==> src/rtl/store_buffer.sv <==
// store_buffer: posted-store FIFO between the MEM stage and the lsu; loads take the lsu port first
// Ports: i_clk, i_reset (synchronous, active-low)
//        i_req_valid/wren/addr/wdata/funct3, i_fence : MEM-stage request
//        o_stall, o_ld_data                           : back to the pipeline (combinational)
//        o_lsu_addr/st_data/wren/funct3, i_lsu_ld_data: lsu port
//        o_sb_count, o_sb_empty                       : occupancy
// Define SB_FWD_EN to forward a single fully covering buffered store to a load without stalling.
module store_buffer #(
  parameter int DEPTH = 4
) (
  input  logic                     i_clk,
  input  logic                     i_reset,
  input  logic                     i_req_valid,
  input  logic                     i_req_wren,
  input  logic [31:0]              i_req_addr,
  input  logic [31:0]              i_req_wdata,
  input  logic [2:0]               i_req_funct3,
  input  logic                     i_fence,
  output logic                     o_stall,
  output logic [31:0]              o_ld_data,
  output logic [31:0]              o_lsu_addr,
  output logic [31:0]              o_lsu_st_data,
  output logic                     o_lsu_wren,
  output logic [2:0]               o_lsu_funct3,
  input  logic [31:0]              i_lsu_ld_data,
  output logic [$clog2(DEPTH):0]   o_sb_count,
  output logic                     o_sb_empty
);
  localparam int AW = $clog2(DEPTH);
  localparam int CW = AW + 1;
  logic [31:0] e_addr [DEPTH];
  logic [31:0] e_data [DEPTH];
  logic [2:0] e_f3 [DEPTH];
  logic [3:0] e_mask [DEPTH];
  logic [AW-1:0] head, tail;
  logic [CW-1:0] count;
  logic ld, ld_ram, nonempty, haz, fwd, fence_stall, port_load, drain, push;
  logic [7:0] fp;
  logic [13:0] ld_w;
  logic [DEPTH-1:0] ovl;

  function automatic logic [3:0] st_mask(input logic [2:0] f3, input logic [1:0] a);
    return f3[1] ? 4'hf : f3[0] ? (a[1] ? 4'hc : 4'h3) : 4'h1 << a;
  endfunction

  assign ld = i_req_valid & ~i_req_wren;
  assign ld_ram = i_req_addr[31:16] == 16'h0;
  assign nonempty = count != '0;
  assign ld_w = i_req_addr[15:2];
  // low nibble covers word W, high nibble the spill into W+1
  assign fp = (i_req_funct3[1] ? 8'h0f : i_req_funct3[0] ? 8'h03 : 8'h01) << i_req_addr[1:0];

  for (genvar i = 0; i < DEPTH; i++) begin : g_ent
    logic [AW-1:0] rel;
    logic [13:0] w;
    assign rel = AW'(i) - head;
    assign w = e_addr[i][15:2];
    assign ovl[i] = ({1'b0, rel} < count) && e_addr[i][31:16] == 16'h0 &&
                    ((w == ld_w && |(e_mask[i] & fp[3:0])) ||
                     (w == ld_w + 14'd1 && |(e_mask[i] & fp[7:4])));
  end

`ifdef SB_FWD_EN
  logic [31:0] sel_data, aligned, shd, fwd_data;
  logic [3:0] sel_mask;
  logic [1:0] sel_sh;
  always_comb begin
    sel_data = '0;
    sel_mask = '0;
    sel_sh = '0;
    for (int i = 0; i < DEPTH; i++)
      if (ovl[i]) begin
        sel_data = e_data[i];
        sel_mask = e_mask[i];
        sel_sh = e_f3[i][1] ? 2'd0 : e_f3[i][0] ? {e_addr[i][1], 1'b0} : e_addr[i][1:0];
      end
  end
  // place the store data in its memory byte lanes, then extract like the lsu does
  assign aligned = sel_data << {sel_sh, 3'b0};
  assign shd = aligned >> {i_req_addr[1:0], 3'b0};
  assign fwd_data = i_req_funct3[1] ? shd :
                    i_req_funct3[0] ? {{16{~i_req_funct3[2] & shd[15]}}, shd[15:0]} :
                                      {{24{~i_req_funct3[2] & shd[7]}}, shd[7:0]};
  assign fwd = ld & ld_ram & ~|fp[7:4] & $onehot(ovl) & ((sel_mask & fp[3:0]) == fp[3:0]);
  assign o_ld_data = fwd ? fwd_data : i_lsu_ld_data;
`else
  assign fwd = 1'b0;
  assign o_ld_data = i_lsu_ld_data;
`endif

  // I/O loads wait for the whole buffer to keep I/O accesses in order
  assign haz = ld & (ld_ram ? |ovl : nonempty);
  assign fence_stall = i_fence & nonempty;
  assign o_stall = (haz & ~fwd) | fence_stall;
  assign port_load = ld & ~haz & ~fence_stall;
  assign drain = nonempty & ~port_load;
  assign push = i_req_valid & i_req_wren & ~o_stall;

  assign o_lsu_wren = drain;
  assign o_lsu_addr = drain ? e_addr[head] : i_req_addr;
  assign o_lsu_st_data = drain ? e_data[head] : i_req_wdata;
  assign o_lsu_funct3 = drain ? e_f3[head] : i_req_funct3;
  assign o_sb_count = count;
  assign o_sb_empty = ~nonempty;

  always_ff @(posedge i_clk) begin
    if (!i_reset) begin
      head <= '0;
      tail <= '0;
      count <= '0;
    end else begin
      if (push) tail <= tail + 1'b1;
      if (drain) head <= head + 1'b1;
      count <= count + CW'(push) - CW'(drain);
    end
  end

  always_ff @(posedge i_clk) begin
    if (i_reset && push) begin
      e_addr[tail] <= i_req_addr;
      e_data[tail] <= i_req_wdata;
      e_f3[tail] <= i_req_funct3;
      e_mask[tail] <= st_mask(i_req_funct3, i_req_addr[1:0]);
    end
  end
endmodule

==> config.mk <==
export PLATFORM = asap7
export DESIGN_NAME = store_buffer
export DESIGN_NICKNAME = d
export VERILOG_FILES = /design/src/rtl/store_buffer.sv
export SDC_FILE = /design/constraint.sdc
export NUM_CORES = 1
export LEC_CHECK = 0
export ABC_AREA = 1
export ABC_CLOCK_PERIOD_IN_PS = 395
export CAP_MARGIN = 20
export CORE_UTILIZATION = 56
export CORNER = TC
export DETAILED_ROUTE_END_ITERATION = 7
export DONT_BUFFER_PORTS = 1
export PLACE_DENSITY = 0.79
export SYNTH_ARGS = -nofsm -noshare
export SYNTH_HDL_FRONTEND = slang
export SYNTH_SLANG_ARGS = --single-unit
==> constraint.sdc <==
# times in ps, capacitances in fF
create_clock -name i_clk -period 395 [get_ports i_clk]
set_clock_uncertainty 10 [all_clocks]
set_input_delay 19.75 -clock i_clk [delete_from_list [all_inputs] [get_ports i_clk]]
set_output_delay 19.75 -clock i_clk [all_outputs]
set_load 0.5 [all_outputs]
# Word level (Yosys, flattened, before mapping)
# Memory sizes are Yosys's and may differ from the RTL's. A register that Yosys moved wholly into a read port is not among the register bits.
# Cells that the tools add are included.
[classes]
n_eq_ne = 8
add_sub_neg = 9
n_reduce_logical = 36
n_lt_le_gt_ge = 4
shift = 2
mux = 17
n_bitwise = 23
[ops]
columns = ["op", "n"]
rows = [
  ["$eq A14 B14 Y1", 8],
  ["$logic_not A16 Y1", 5],
  ["$mux W32", 2],
  ["$reduce_or A4 Y1", 9],
  ["$and A4 B4 Y4", 8],
  ["$logic_and A1 B1 Y1", 17],
  ["$mux W4", 4],
  ["$add A14 B1 Y14 const B", 1],
  ["$mux W2", 7],
  ["$lt A2 B3 Y1", 4],
  ["$and A1 B1 Y1", 8],
  ["$shl A4 B2 Y8", 1],
  ["$not A1 Y1", 6],
  ["$add A2 B1 Y2 const B", 2],
  ["$logic_or A1 B1 Y1", 4],
  ["$shl A1 B2 Y4 const A", 1],
  ["$sub A1 B2 Y2 const A", 2],
  ["$sub A2 B2 Y2 const A", 2],
  ["$add A3 B1 Y3", 1],
  ["$mux W1", 3],
  ["$mux W3", 1],
  ["$reduce_bool A3 Y1", 1],
  ["$sub A3 B1 Y3", 1],
  ["$or A1 B1 Y1", 1],
]
[totals]
output_inout_bits = 105
word_cells = 106
mem_bits_rw = 284
input_bits = 104
memories = 4
regBits = 7
[mem_list]
columns = ["memory", "depth", "width", "read_ports", "rd_clocked_by_memory_dff", "write_ports", "line", "source"]
rows = [
  ["e_addr", 4, 32, 5, 1, 1, "31", "logic [31:0] e_addr [DEPTH];"],
  ["e_data", 4, 32, 1, 1, 1, "32", "logic [31:0] e_data [DEPTH];"],
  ["e_mask", 4, 4, 4, 0, 1, "34", "logic [3:0] e_mask [DEPTH];"],
  ["e_f3", 4, 3, 1, 1, 1, "33", "logic [2:0] e_f3 [DEPTH];"],
]

# Depth between registers and ports, before layout
# Gate-level depths: netlist of the first run.
[logic_depth]
depth_word = 18
ltp_mapped = 19

# Worst setup path after synthesis of the first run
# Ideal clock, no wire load.
[synth_timing]
path_kind = "input to output"
startpoint = "in i_req_addr[2]"
endpoint = "out o_lsu_funct3[0]"
t_arrival_ps = 403.0
path_stages = 17
slack_ps = -37.8
n_path_buf = 3
cell_sequence = "BUFx3 > NAND2x2 > NOR2x2 > NAND2x2 > NOR2x2 > XOR2x2 > AND2x2 > OR3x1 > OAI21x1 > NAND2x1 > NAND3x1 > AOI21x1 > AOI21x1 > BUFx6f > BUFx6f > NAND2x1 > OAI21x1"
[synth_via]
elab_chain_len = 14
elab_cells_between_ends = 34
[synth_lines]
columns = ["element", "line", "source"]
rows = [
  ["start: declaration", "15", "input logic [31:0] i_req_addr,"],
  ["$add A14 B1 Y14", "60", "(w == ld_w + 14'd1 && |(e_mask[i] & fp[7:4])));"],
  ["$eq A14 B14 Y1", "60", ""],
  ["$logic_and A1 B1 Y1", "60", ""],
  ["$logic_or A1 B1 Y1", "59", "((w == ld_w && |(e_mask[i] & fp[3:0])) ||"],
  ["$logic_and A1 B1 Y1", "58", "assign ovl[i] = ({1'b0, rel} < count) && e_addr[i][31:16] == 16'h0 &&"],
  ["$reduce_or A4 Y1 (*)", "92", "assign haz = ld & (ld_ram ? |ovl : nonempty);"],
  ["$mux W1 (*)", "92", ""],
  ["$and A1 B1 Y1 (*)", "92", ""],
  ["$not A1 Y1 (*)", "95", "assign port_load = ld & ~haz & ~fence_stall;"],
  ["$and A1 B1 Y1 (*) (2 in a row)", "95", ""],
  ["$not A1 Y1 (*)", "96", "assign drain = nonempty & ~port_load;"],
  ["$and A1 B1 Y1 (*)", "96", ""],
  ["$mux W3 (*)", "102", "assign o_lsu_funct3 = drain ? e_f3[head] : i_req_funct3;"],
  ["end: declaration", "24", "output logic [2:0] o_lsu_funct3,"],
]
# Every way passes the cells marked *; elsewhere a longest branch is shown, timed or not.

==> flow_summary.yaml, run 1 <==
drt:
  initialDrtViolationCount: 447
  wl_per_cell_um: 2.345
  dr.pass1.iters: 4
  viasPerCell: 7.376
  drc: 0
  vias: 20070
  drtAntennaViolNets: 0
  wl_mm: 6.382
clock_tree:
  clk_latency_ps: 99
  htreeDepth: 2
  path_clk_slew_ps: 16
  cts_buffers: 38
  max-clock-path-buffers: 3
  root_buffer: "BUFx4"
  cts.sinks: 293
  cts_tree: "done"
die:
  dieArea_um2: 531.9
  die_y_um: 23.06
  rows: 77
  start_util_pct: 56.90
  design.core.area_um2: 436.7
  die_w_um: 23.06
  boundaryPins: 209
global_routing:
  overflow: 0
  grt_pass1_wl_mm: 9.364
  grt_start_max_net_pins: 135
  grt_usage_pct: 13.44
  grt_pass1_vias: 18350
power_and_ir_drop:
  p_per_area_nw_per_um2: 10700
  peakVddDrop_mv: 3.868
  p_leak_nw: 283.5
timing:
  setup_viol: 76
  fmax_ghz: 1.905
  slew_viol_final: 0
  rsz0062_at_grt: "yes"
  slew_headroom_pct: 16.64
  finalHoldViolations: 0
  period_minus_slack_ps: 525.0
  whs_ps: 6.245
  period_share_pct: 132.9
  tns_ps: -8587
  worstMarginPinSlew_ps: 266.8
  setup_ws_ps: -130.0
finish:
  final_cell_mix: "AO21x1, BUFx2, NOR2x1, DFFHQNx1, INVx1"
  layout-drive-gt1-share_pct: 35.41
  fin_util_pct: 70.10
  area_growth_pct: 23.21
  antenna_cells: 0
  layout_commonest_cell: "AO21x1"
  nets: 2643
yosys:
  syn_nets: 2153
  synthesis.instances: 2049
  ys_seq_area_share_pct: 34.39
  syn_avg_cell_area_um2: 0.1213
  netlist_area_um2: 248.5
  synth_warnings: 1
  ys_ff_latch: 293
  synth_cell_types: 32
critical_path:
  worstSetupStartpointType: "register"
  cp_data_required_time_ps: 365
  crit_chain: "XOR2x2, XNOR2x2, NAND2x1, NOR2x1, NAND2x1, NOR2x1, NAND3x1, OAI21x1, AOI21x1, NAND3x1, AOI21x1, AOI21x1, BUFx6f, BUFx4f, NAND2x1, OAI21x1"
  cp_num_buf_inv: 2
  cp_max_fo: 8
  critPathCaptureType: "output port"
  reg2reg_from: "e_addr[3][5]$_DFFE_PP_"
  cp_slowest_cell: "DFFHQNx1"
  critPathLaunch: "e_addr[3][5]$_DFFE_PP_"
  slowest_delay_ps: 59
  critical-path-top-delay-family: "simple AND/OR/NAND/NOR gates"
  arrival_ps: 495
  critPathKind: "reg2out"
placement:
  port_buffers: 0
  finalWeightedCongestion: 0.6174
  hpwl_mm: 3.648
outcome:
  failed_checks: "setup timing"
  status: "finished, violations left"
job:
  drv_cap: 0
min_path:
  holdCritStartpoint: "i_req_addr[18]"
  min_path_type: "in2reg"
## layer usage
metal,track usage (%),wire [um],part of all wire (%)
M7,0,0,0
M6,0.1397,5,0.078
M5,2.949,193,3.0
M4,2.581,706,11
M3,29.39,3307,52
M2,29.87,2169,34
## layout make-up
cell class	count	area (um^2)
tap	154	4.491
clock inverter	5	0.4374
fill	1892	130.6
sequential	293	85.48
clock buffer	63	8.646
multi-input combinational	1434	144.8
timing repair buffer	624	55.75
inverter	148	6.561
## sequential cells by signal, summed over array words and instances, names as in the netlist, named ones only
| signal | cells |
|---|---|
| head | 2 |
| e_addr | 128 |
| e_mask | 16 |
| e_data | 128 |
| tail | 2 |
| o_sb_count | 3 |
| e_f3 | 12 |
## cells in the mapped netlist
master    instances  area (um^2)
AND2x2           15        1.312
AND3x1           18        1.575
AND4x1           24        2.449
AND5x1            7       0.8165
AO21x1          568        49.69
AO221x1           2       0.2916
AO22x1            2       0.2624
AOI211x1          2       0.3499
AOI21x1          20        2.333
AOI22x1           3       0.4374
BUFx12f           6        1.575
BUFx2           155        11.30
BUFx3             4       0.3499
BUFx4f            6       0.6998
BUFx6f            3       0.4374
DFFHQNx1        293        85.44
INVx1           147        6.430
INVx2             1      0.05832
NAND2x1         151        13.21
NAND2x2          52        7.582
NAND3x1          18        2.887
NOR2x1          340        29.74
NOR2x2            2       0.2916
NOR3x1           14        2.245
OA211x2           1       0.1166
OA21x2            4       0.4082
OAI21x1          92        10.73
OAI22x1           1       0.1458
OR3x1             5       0.4374
OR5x1             1       0.1166
XNOR2x2          25        4.010
XOR2x2           67        10.75
## path summary, 6_finish.rpt
kind                                           endpoint  slack, ps  cells after the start
worst max-delay path                  o_lsu_st_data[31]       -130                     16
worst min-delay path            e_addr[3][18]$_DFFE_PP_          6                      6
worst max register to register                 register        -41                     18
worst min register to register  e_data[3][13]$_DFFE_PP_         61                      2
## per-stage QoR
step | setup slack (ps) | cells | total power [W] | instance area (um^2)
finish | -130.0 | 2721 | 0.003275 | 306.2
global route | -152.0 | 2721 | 0.003358 | 306.2
CTS | -128.4 | 2676 | 0.003238 | 297.2
detailed placement | -26.28 | 2194 | 0.002428 | 256.9
global placement | -21.66 | 2194 | 0.002416 | 256.9
floorplan | -28.74 | 2049 | 0.002272 | 249.5
## what timing repair did
action / in CTS / in global routing
cloned: 1 / 15
hold buffers: 408 / 14
endpoints found under the setup margin: 69 / 132
setup buffers: 6 / 19
hold endpoints to repair: 293 / 34
pin swaps: 18 / 10
resized for setup: 21 / 98
## logic make-up (layout without fill, tap and decap cells)
| group | count (synthesis) | after routing | synth area share, % |
|---|---|---|---|
| AO/OA/AOI/OAI | 695 | 695 | 26.07 |
| XOR/XNOR | 92 | 92 | 5.938 |
| buffers and inverters | 322 | 840 | 8.391 |
| flip-flops | 293 | 293 | 34.39 |
| AND/OR/NAND/NOR | 647 | 647 | 25.22 |
## report_power, final
| group | leakage (nW) | switching, W | internal, W |
|---|---|---|---|
| Sequential | 65.6 | 0.000158 | 0.00122 |
| Combinational | 206 | 0.000524 | 0.000639 |
| Clock | 11.6 | 0.000333 | 0.000401 |
## worst register-to-register path: cells and delay by family, from the launching register on
family	cells	stage delay (ps)
and+or+nand+nor	7	106
buffers and inverters	4	90
AOI/OAI and AO/OA	5	84
xor gates and xnor gates	2	80
DFF	1	59
No activity file was read; power rests on OpenSTA's default activity.
==> run 2: changes to the inputs <==
- SETUP_SLACK_MARGIN: not set -> 40.0
==> run 2 against run 1 <==
The flow still finishes with violations (setup timing). Clock power rose by 11%. Worst hold slack worse by 2.0 ps. Utilization increased by 9.4 points. Register-to-register slack got worse by 11 ps. Flip-flop and latch count is the same. Setup slack got worse by 15 ps. Die area stayed put. Wire length rose by 31%. Critical endpoint is now o_lsu_addr[26]. Largest power group unchanged. Highest routed layer unchanged.
==> flow_summary.yaml, run 2 (same netlist as run 1, synthesis figures left out) <==
outcome:
  status: "finished, violations left"
  failed_checks: "setup timing"
drt:
  dr.pass1.iters: 6
  wl_per_cell_um: 2.963
  vias: 22370
  drc: 0
  drtAntennaViolNets: 0
  wl_mm: 8.348
  viasPerCell: 7.940
  initialDrtViolationCount: 547
power_and_ir_drop:
  total_power_w: 0.003554
  sw_frac_of_total_pct: 31.90
  p_leak_nw: 379.9
  pwr-share-seq_pct: 39.9
  internal_power_w: 0.002420
  peakVddDrop_mv: 4.739
  pwr-share-comb_pct: 37.1
  p_switching_w: 0.001134
  p_per_area_nw_per_um2: 10240
  p_clk_share_pct: 23.0
clock_tree:
  cts.sinks: 293
  htreeDepth: 2
  root_buffer: "BUFx4"
  max-clock-path-buffers: 3
  clk_latency_ps: 105
  cts_tree: "done"
  path_clk_slew_ps: 16
  cts_buffers: 37
die:
  die_w_um: 23.06
  boundaryPins: 209
  design.core.area_um2: 436.7
  dieArea_um2: 531.9
  start_util_pct: 56.90
  rows: 77
  die_y_um: 23.06
global_routing:
  overflow: 0
  grt_pass1_wl_mm: 10.71
  grt_usage_pct: 15.90
  grt_pass1_vias: 19680
  grt_start_max_net_pins: 135
critical_path:
  crit_chain: "XOR2x2, XNOR2x2, NAND2x1, NOR2x1, NAND2x1, NOR2x1, NAND3x1, OAI21x1, AOI21x1, NAND3x1, AOI21x1, AOI21x1, BUFx3, BUFx12f, BUFx12f, NAND2x2, OAI21x1"
  cp_data_required_time_ps: 365
  critPathKind: "reg2out"
  crit_path_frequent_cell: "AOI21x1"
  critPathCaptureType: "output port"
  arrival_ps: 510
  cp_slowest_cell: "DFFHQNx1"
  cp_max_fo: 11
  slowest_delay_ps: 56
  worstSetupStartpointType: "register"
min_path:
  min_path_type: "in2reg"
finish:
  seqCellArea_um2: 85.48
  nets: 2738
  fillers: 1482
  layout-drive-gt1-share_pct: 45.10
  antenna_cells: 0
  fin_util_pct: 79.48
  layout_commonest_cell: "AO21x1"
  final_cell_mix: "AO21x1, BUFx2, DFFHQNx1, NOR2x2"
  area_growth_pct: 39.69
  reg_top3: "e_addr x128, e_data x128, e_mask x16"
  multi_input_area_um2: 156.3
placement:
  hpwl_mm: 3.559
  port_buffers: 0
  finalWeightedCongestion: 0.5955
  pre_cts_ws_ps: -26.84
job:
  drv_cap: 0
timing:
  slew_viol_final: 0
  period_minus_slack_ps: 540.2
  finalHoldViolations: 0
  period_share_pct: 136.8
  fmax_ghz: 1.851
  setup_ws_ps: -145.2
  slew_headroom_pct: 32.13
  worstMarginPinSlew_ps: 217.2
  whs_ps: 4.257
  setup_viol: 186
  tns_ps: -10480
  rsz0062_at_grt: "yes"
-- run 2: cell count changes in the layout (fill, tap and decap cells not counted), sizes merged --
cell / change
BUF: +99
INV: -3
-- run 2: worst paths after layout --
check	to	start	depth (start not counted)	slack [ps]
setup / recovery	o_lsu_addr[26]	e_addr[3][5]$_DFFE_PP_	17	-145
hold / removal	e_addr[1][22]$_DFFE_PP_	i_req_addr[22]	6	4
setup reg to reg	register	e_addr[2][11]$_DFFE_PP_	17	-52
hold reg to reg	e_data[1][13]$_DFFE_PP_	e_data[1][13]$_DFFE_PP_	2	61
-- run 2: critical path, delay by kind of cell, from the launching register on --
family,cells,cell delay [ps]
simple gates,7,110
xor+xnor,2,79
compound gates,5,77
buf+inv,3,74
flops,1,56
-- run 2: layer usage --
metal	vias up	wire length [um]	global-route usage, %
M6	0	10	0.1164
M5	16	442	3.884
M4	398	1234	3.912
M7	-	0	0
M1	7856	-	-
M3	2247	4216	34.80
M2	11850	2445	34.23
-- run 2: layout make-up --
class	instances	share of cell area, %
multi-input combinational	1434	45.02
sequential	293	24.63
timing repair buffer	720	24.22
clock buffer	66	2.873
inverter	148	1.907
tap	154	1.294
clock inverter	2	0.05461
-- run 2: metrics by stage --
stage / cells / cell area (um^2)
2_1_floorplan: 2049 / 251.7
5_1_grt: 2817 / 347.1
3_3_place_gp: 2195 / 258.1
6_report: 2817 / 347.1
3_5_place_dp: 2195 / 258.1
4_1_cts: 2732 / 320.1
-- run 2: repair_timing --
action	in CTS	in global routing
endpoints found under the setup margin	360	360
resized for setup	215	286
setup buffers	35	35
cloned	46	39
hold endpoints to repair	293	21
hold buffers	388	11
pin swaps	12	91
-- run 2: power by group through the flow --
| stage | Sequential (W) | Combinational [W] | Clock, W |
|---|---|---|---|
| after floorplan | 0.00140 | 0.000879 | 0 |
| after global placement | 0.00139 | 0.00103 | 0 |
| after detailed placement | 0.00140 | 0.00104 | 0 |
| after CTS | 0.00138 | 0.00117 | 0.000805 |
| after global routing | 0.00143 | 0.00135 | 0.000842 |
| final | 0.00142 | 0.00132 | 0.000817 |
